File: src/rtl/sevenseg_scan_ctrl.sv
// Multiplexed seven-segment scanner: time-slices NDIGITS digits onto shared cathodes,
// with a frame-synchronous shadow copy of the display value, PWM dimming and guard blanking.
module sevenseg_scan_ctrl #(
    parameter int NDIGITS    = 8,
    parameter int CLK_DIV    = 1000,
    parameter int GUARD      = 2,
    parameter int PWM_BITS   = 4,
    parameter int ACTIVE_LOW = 1
) (
    input  logic                   clk,
    input  logic                   Rst,
    input  logic [4*NDIGITS-1:0]   value,
    input  logic                   hold,
    input  logic [NDIGITS-1:0]     digit_en,
    input  logic [NDIGITS-1:0]     dp,
    input  logic                   lz_suppress,
    input  logic [PWM_BITS-1:0]    brightness,
    output logic [NDIGITS-1:0]     an,
    output logic [6:0]             seg,
    output logic                   seg_dp,
    output logic                   frame_done
);

    localparam int PW = (CLK_DIV > 1) ? $clog2(CLK_DIV) : 1;
    localparam int IW = (NDIGITS > 1) ? $clog2(NDIGITS) : 1;

    localparam logic [NDIGITS-1:0] AN_OFF  = (ACTIVE_LOW != 0) ? '1 : '0;
    localparam logic [6:0]         SEG_OFF = (ACTIVE_LOW != 0) ? 7'h7F : 7'h00;
    localparam logic               DP_OFF  = (ACTIVE_LOW != 0);

    logic [PW-1:0]        p;
    logic [IW-1:0]        idx;
    logic [4*NDIGITS-1:0] shadow;
    logic                 first_cycle;

    logic                 slot_end;
    logic                 last_digit;
    logic                 boundary;
    logic [3:0]           nibble;
    logic                 en_bit;
    logic                 dp_bit;
    logic                 lz_bit;
    logic                 zero_run;
    logic                 lit;
    logic [NDIGITS-1:0]   an_next;
    logic [6:0]           seg_next;
    logic                 seg_dp_next;

    // Segment patterns are stored in active-low form; polarity is applied at the output.
    function automatic logic [6:0] decode7(input logic [3:0] n);
        logic [6:0] s;
        case (n)
            4'h0:    s = 7'b0000001;
            4'h1:    s = 7'b1001111;
            4'h2:    s = 7'b0010010;
            4'h3:    s = 7'b0000110;
            4'h4:    s = 7'b1001100;
            4'h5:    s = 7'b0100100;
            4'h6:    s = 7'b0100000;
            4'h7:    s = 7'b0001111;
            4'h8:    s = 7'b0000000;
            4'h9:    s = 7'b0000100;
            4'hA:    s = 7'b0001000;
            4'hB:    s = 7'b1100000;
            4'hC:    s = 7'b0110001;
            4'hD:    s = 7'b1000010;
            4'hE:    s = 7'b0110000;
            default: s = 7'b0111000;
        endcase
        return s;
    endfunction

    assign slot_end   = (p == PW'(CLK_DIV - 1));
    assign last_digit = (idx == IW'(NDIGITS - 1));
    assign boundary   = first_cycle || (slot_end && last_digit);

    // A digit is a leading zero when it and every digit above it are zero; digit 0 always shows.
    always_comb begin
        nibble   = 4'h0;
        en_bit   = 1'b0;
        dp_bit   = 1'b0;
        lz_bit   = 1'b0;
        zero_run = 1'b1;
        for (int i = NDIGITS - 1; i >= 0; i--) begin
            zero_run = zero_run && (shadow[4*i +: 4] == 4'h0);
            if (idx == IW'(i)) begin
                nibble = shadow[4*i +: 4];
                en_bit = digit_en[i];
                dp_bit = dp[i];
                lz_bit = lz_suppress && (i != 0) && zero_run;
            end
        end
    end

    always_comb begin
        lit = en_bit && !lz_bit && (int'(p) >= GUARD) && (p[PWM_BITS-1:0] <= brightness);
        an_next     = (lit ? (NDIGITS'(1) << idx) : '0) ^ AN_OFF;
        seg_next    = lit ? (decode7(nibble) ^ ~SEG_OFF) : SEG_OFF;
        seg_dp_next = (lit && dp_bit) ^ DP_OFF;
    end

    // Scan position and shadow register; the shadow only changes at frame boundaries.
    always_ff @(posedge clk) begin
        if (Rst) begin
            p           <= '0;
            idx         <= '0;
            shadow      <= '0;
            first_cycle <= 1'b1;
            frame_done  <= 1'b0;
        end else begin
            p           <= slot_end ? '0 : p + 1'b1;
            first_cycle <= 1'b0;
            frame_done  <= boundary;
            if (slot_end) begin
                idx <= last_digit ? '0 : idx + 1'b1;
            end
            if (boundary && !hold) begin
                shadow <= value;
            end
        end
    end

    always_ff @(posedge clk) begin
        if (Rst) begin
            an     <= AN_OFF;
            seg    <= SEG_OFF;
            seg_dp <= DP_OFF;
        end else begin
            an     <= an_next;
            seg    <= seg_next;
            seg_dp <= seg_dp_next;
        end
    end

endmodule

File: config.mk
export PLATFORM = ihp-sg13g2
export DESIGN_NAME = sevenseg_scan_ctrl
export DESIGN_NICKNAME = d
export VERILOG_FILES = /design/src/rtl/sevenseg_scan_ctrl.sv
export SDC_FILE = /design/constraint.sdc
export NUM_CORES = 1
export LEC_CHECK = 0
export BUFFER_PORTS_ARGS = -buffer_cell sg13g2_buf_1
export CORE_AREA = 17 17 120 123
export CTS_BUF_LIST = sg13g2_buf_4 sg13g2_buf_8
export CTS_CLUSTER_SIZE = 7
export DETAILED_ROUTE_END_ITERATION = 12
export DIE_AREA = 0 0 137 140
export PLACE_DENSITY_LB_ADDON = 0.2
export REMOVE_ABC_BUFFERS = 1
export SLEW_MARGIN = 20
export SYNTH_ARGS = -nofsm -noshare
export SYNTH_HDL_FRONTEND = slang
export SYNTH_SLANG_ARGS = --single-unit
File: constraint.sdc
create_clock -name clk -period 3.8 [get_ports clk]
set_input_delay 0.76 -clock clk [delete_from_list [all_inputs] [get_ports clk]]
set_output_delay 0.76 -clock clk [all_outputs]
set_load 0.1 [all_outputs]
==> flow_summary.json, run 1 <==
{
  "die_x_um": 137,
  "route.detailed.drc": 0,
  "antenna_found_initial": 0,
  "r2r_cells": 9,
  "dieArea_um2": 19200,
  "grt-ovfl-total": 0,
  "portBuffers": 72,
  "rsz0062_at_grt": "false",
  "clk_latency_ns": 0.33,
  "clockRootBuffer": "buf_4",
  "wl_um": 10700,
  "peakVddDrop_mv": 1.70,
  "fillers": 504,
  "regArea_um2": 3090,
  "synth_area_leaders": "dfrbpq_1, nand2_1, a21oi_1",
  "skew_ns": 0.00274,
  "yosysTopAreaCellShare": 0.498,
  "hp-start": "shadow[1]$_SDFFE_PP0P_",
  "globalplace.congestion": 0.550,
  "grt_max_degree": 17,
  "vias": 2768,
  "crit_path_end": "seg[5]$_SDFF_PP1_",
  "dp_slack_ns": 1.86,
  "io_pins": 73,
  "grt_usage": 0.0807,
  "outcome": "finished with violations",
  "nets": 574,
  "grt_pass1_vias": 2895,
  "min_period_ns": 1.93,
  "timing.rr.start": "idx[2]$_SDFFE_PP0P_",
  "synth_seq_cells": 63,
  "hold_path_depth": 2,
  "holdBufCountCts": 0,
  "postRouteAntennaNets": 0,
  "yosysSeqAreaShare": 0.498,
  "drt_iter0_drc": 216,
  "tightest_slew_ns": 0.475,
  "syn_area_um2": 6200,
  "crit_type": "flop to flop",
  "syn-instance-count": 363,
  "avgSynthCellArea_um2": 17.1,
  "cp.required_ns": 4.00,
  "fanout_violations": 1,
  "core_um2": 10500,
  "ctsHtreeMaxLevel": 4,
  "drt-vias-per-instance": 5.35,
  "area_growth_pct": 19.6,
  "final_hold_viol_count": 0,
  "clock_sinks": 63,
  "cts_tree": "done",
  "cts-resized-gates": 0,
  "placed_cells": 499,
  "final.period_utilization": 0.509,
  "die_h_um": 140,
  "drive_gt1_frac": 0.0406,
  "setup_viol": 0,
  "yosys_warnings": 1,
  "drv_cap": 0,
  "grt_pass1_wl_um": 17600,
  "first_pass_iters": 4,
  "worstSetupStartpointType": "flop",
  "cts_setup_buffers": 0,
  "numCtsBuffers": 17,
  "start_util": 0.591,
  "fin_cells": 517,
  "clkTransAtPathRegs_ns": 0.03,
  "violations": "max-fanout violations",
  "max_freq_mhz": 517,
  "rows": 27,
  "power_density_nw_per_um2": 204,
  "ys_types": 34,
  "p_leak_nw": 225,
  "wl_per_cell_um": 20.8,
  "hp-class": "flop to flop",
  "crit_path_max_fanout": 8,
  "arrival_ns": 2.13,
  "power_mw": 1.51,
  "setup_tns_ns": 0,
  "slew-limit-headroom": 0.811,
  "timing.rr.end": "seg[5]$_SDFF_PP1_",
  "worst_setup_path_end_kind": "flop",
  "ys.flop_type": "dfrbpq_1",
  "hpwl_um": 8680,
  "multi_input_area_um2": 2700,
  "drv_slew": 0,
  "setup_ws_ns": 1.87,
  "critical_path.startpoint": "idx[2]$_SDFFE_PP0P_",
  "diodes": 0,
  "r2r_slack_ns": 1.87,
  "clockBufferDepth": 2,
  "tapCellCount": 0,
  "yosysTopAreaCell": "dfrbpq_1"
}
## through the flow
stage	cell area, um2	util	hold WS (ns)
floorplan	6280	-	0.269
global placement	7020	0.669	0.296
detailed placement	7020	0.669	0.308
CTS	7410	0.707	0.316
global route	7410	0.707	0.333
finish	7410	0.707	0.315
## layer usage
| metal | up-vias | routed length, um | GRT usage | share of wire |
|---|---|---|---|---|
| Metal3 | 49 | 4660 | 0.124 | 0.43 |
| Metal2 | 1175 | 5830 | 0.208 | 0.54 |
| Metal4 | 0 | 242 | 0.00246 | 0.023 |
| Metal1 | 1544 | - | - | - |
| Metal5 | - | 0 | 0 | 0 |
## cell type report
| cell class | count | share of cell area |
|---|---|---|
| sequential | 63 | 0.416 |
| multi-input combinational | 264 | 0.364 |
| timing repair buffer | 101 | 0.0989 |
| tie | 63 | 0.0617 |
| clock buffer | 17 | 0.0529 |
| inverter | 8 | 0.00587 |
| clock inverter | 1 | 0.000734 |
## cells by family after synthesis
logic type | after synthesis | share of synthesized area
simple gates | 171 | 0.235
other cells | 1 | 0.00117
mux | 17 | 0.0658
flops | 63 | 0.498
xor+xnor | 13 | 0.0304
buf+inv | 35 | 0.0661
compound gates | 63 | 0.103
## registers in the layout, indices dropped and copies added, names as in the netlist
register	count
frame_done	1
an	8
seg	7
idx	3
seg_dp	1
shadow	32
first_cycle	1
p	10
## power by group
part           total (mW)  switching, mW  internal [mW]
Combinational       0.100         0.0634         0.0369
Sequential          0.913         0.0112          0.902
Clock               0.496          0.178          0.317
Total                1.51          0.253           1.26
## how the worst min path moves through the flow
stage / endpoint / slack, ns
after floorplan: shadow[3]$_SDFFE_PP0P_ / 0.27
after global placement: shadow[2]$_SDFFE_PP0P_ / 0.30
after detailed placement: shadow[1]$_SDFFE_PP0P_ / 0.31
after CTS: shadow[1]$_SDFFE_PP0P_ / 0.32
after global routing: shadow[2]$_SDFFE_PP0P_ / 0.33
final: shadow[1]$_SDFFE_PP0P_ / 0.32
## placed cells by master, fill, tap and decap left out, types with 7 or more instances in the layout
cell type	instances
xor2_1	7
nand2b_1	10
inv_1	9
tiehi	63
buf_1	101
mux2_1	12
nand3b_1	7
nand2_1	79
buf_8	16
a21oi_1	39
and2_1	7
nand3_1	14
a221oi_1	8
dfrbpq_1	63
nor2_1	20
nor2b_1	13
## critical path, stage by stage, from the launching register on
cell and delay, ns:
dfrbpq_1 0.19, buf_1 0.16, buf_1 0.19, mux2_1 0.20, mux4_1 0.19, a221oi_1 0.32
buf_1 0.24, a21oi_1 0.11, o21ai_1 0.10, nand3_1 0.10
## cells in the mapped netlist, drive strengths merged, types with 8 or more instances
library cell and number:
nand3 14, dfrbpq 63, buf 27, nand2 79, nor2b 14, nand2b 10, nor4 8, inv 8
nor2 21, a221oi 8, a21oi 39, mux2 12
No activity file was read; power rests on OpenSTA's default activity.
==> run 2, diff against run 1 <==
CORE_AREA = 17 17 129 132   (was 17 17 120 123)
DIE_AREA = 0 0 146 149   (was 0 0 137 140)
clock period = 1.56 ns   (was 3.8 ns; I/O delays follow)
==> run 2 against run 1 <==
The flow still finishes with violations (max-fanout violations). Final cell count grew 3.1%. Maximum frequency grew 36%. Highest routed layer unchanged. Critical path type unchanged. Global-route usage shrank 0.48 points. Critical path depth shrank 1. First-iteration DRC count shrank 31%. Die area grew 13%.
==> flow_summary.json, run 2 (synthesis results as in run 1) <==
{
  "drv_slew": 0,
  "rows": 29,
  "ctsHtreeMaxLevel": 4,
  "hold_path_depth": 3,
  "regArea_um2": 3090,
  "cts_tree": "done",
  "portBuffers": 72,
  "dieArea_um2": 21800,
  "arrival_ns": 1.64,
  "drv_cap": 0,
  "p_leak_nw": 319,
  "hpwl_um": 9530,
  "grt_pass1_vias": 2958,
  "clockBufferDepth": 2,
  "drive_gt1_frac": 0.0732,
  "setup_viol": 0,
  "fillers": 661,
  "diodes": 0,
  "grt_usage": 0.0758,
  "largestRegisters": "shadow (32), p (10), an (8)",
  "power_density_nw_per_um2": 485,
  "holdBufCountCts": 0,
  "antenna_found_initial": 0,
  "multi_input_area_um2": 2700,
  "rsz0062_at_grt": "false",
  "clock_sinks": 63,
  "final.period_utilization": 0.914,
  "start_util": 0.508,
  "grt_max_degree": 17,
  "drt-vias-per-instance": 5.32,
  "area_growth_pct": 22.9,
  "die_h_um": 149,
  "skew_ns": 0.00350,
  "largest_reg_flops": 32,
  "dr_wl_metal3_um": 4910,
  "outcome": "finished with violations",
  "core_um2": 12200,
  "postRouteAntennaNets": 0,
  "worst_setup_path_end_kind": "flop",
  "fin_cells": 533,
  "first_pass_iters": 4,
  "post-route-util": 0.624,
  "placed_cells": 511,
  "io_pins": 73,
  "nets": 590,
  "numCtsBuffers": 17,
  "wl_um": 11700,
  "final_hold_viol_count": 0,
  "peakVddDrop_mv": 12.9,
  "tapCellCount": 0,
  "wl_per_cell_um": 21.9,
  "route.detailed.drc": 0,
  "cp.required_ns": 1.77,
  "grt-ovfl-total": 0,
  "wl_metal4_um": 214,
  "max_freq_mhz": 702,
  "worstSetupStartpointType": "flop",
  "die_x_um": 146,
  "tightest_slew_ns": 0.427,
  "layout_common_cells": "buf_1, nand2_1, tiehi",
  "clockRootBuffer": "buf_4",
  "drt-metal2-wl_um": 6550,
  "top_register": "shadow",
  "crit_path_max_fanout": 7,
  "grt_pass1_wl_um": 18600,
  "vias": 2834,
  "min_period_ns": 1.43,
  "fanout_violations": 1,
  "drt_iter0_drc": 148,
  "globalplace.congestion": 0.494,
  "clkTransAtPathRegs_ns": 0.03,
  "clk_latency_ns": 0.33,
  "slew-limit-headroom": 0.830,
  "final_common_cell": "buf_1",
  "hp-class": "input port to flop",
  "r2r_cells": 8,
  "crit_type": "flop to flop",
  "violations": "max-fanout violations"
}
## run 2: cell count changes in the layout (fill, tap and decap cells not counted)
cell,change
buf_8,+3
dfrbpq_2,+1
buf_2,+11
nor2b_1,-1
buf_4,+2
dfrbpq_1,-1
nor2b_2,+1
## run 2: repair_timing
item	in CTS	in global routing
setup endpoints to repair	0	13
gates resized for setup	0	7
hold endpoints to repair	0	0
setup buffers	0	4
## run 2: where the power goes
part / total (mW) / internal [mW] / switching, mW
sequential: 2.22 / 2.20 / 0.0280
combinational: 0.256 / 0.0985 / 0.158
clock: 1.21 / 0.773 / 0.442
## run 2: worst max-delay path, cell delays in order (launching register included)
cell and delay (ns):
dfrbpq_1 0.25, buf_2 0.14, buf_1 0.14, mux4_1 0.16
mux2_1 0.19, nor2b_1 0.12, mux2_1 0.13, mux2_1 0.11
nand2b_1 0.07
## run 2: layout make-up
| cell class | count | share of cell area |
|---|---|---|
| multi-input combinational | 264 | 0.354 |
| timing repair buffer | 117 | 0.122 |
| sequential | 63 | 0.405 |
| clock inverter | 1 | 0.000714 |
| tie | 63 | 0.0600 |
| inverter | 8 | 0.00572 |
| clock buffer | 17 | 0.0514 |
## run 2: metrics by stage
| step | hold WS (ns) | worst slack [ns] | power [mW] | setup TNS (ns) | area (um2) |
|---|---|---|---|---|---|
| global route | 0.124 | 0.00744 | 3.83 | 0 | 7620 |
| CTS | 0.140 | 0.0485 | 3.71 | 0 | 7570 |
| floorplan | 0.269 | -0.341 | 2.39 | -1.71 | 6280 |
| detailed placement | 0.297 | 0.0590 | 2.49 | 0 | 7170 |
| finish | 0.147 | 0.135 | 3.70 | 0 | 7620 |
| global placement | 0.294 | 0.117 | 2.49 | 0 | 7170 |
## run 2: routing by layer
layer / up-vias / part of all wire / track usage
Metal5: - / 0 / 0
Metal1: 1575 / - / -
Metal3: 42 / 0.42 / 0.112
Metal4: 0 / 0.018 / 0.00173
Metal2: 1217 / 0.56 / 0.202
## run 2: final timing paths
path | end | start | slack (ns)
worst max register to register | seg[3]$_SDFF_PP1_ | idx[1]$_SDFFE_PP0P_ | 0.13
worst min-delay path | shadow[5]$_SDFFE_PP0P_ | value[5] | 0.15
worst max-delay path | seg[3]$_SDFF_PP1_ | idx[1]$_SDFFE_PP0P_ | 0.13
worst min register to register | shadow[2]$_SDFFE_PP0P_ | shadow[2]$_SDFFE_PP0P_ | 0.30
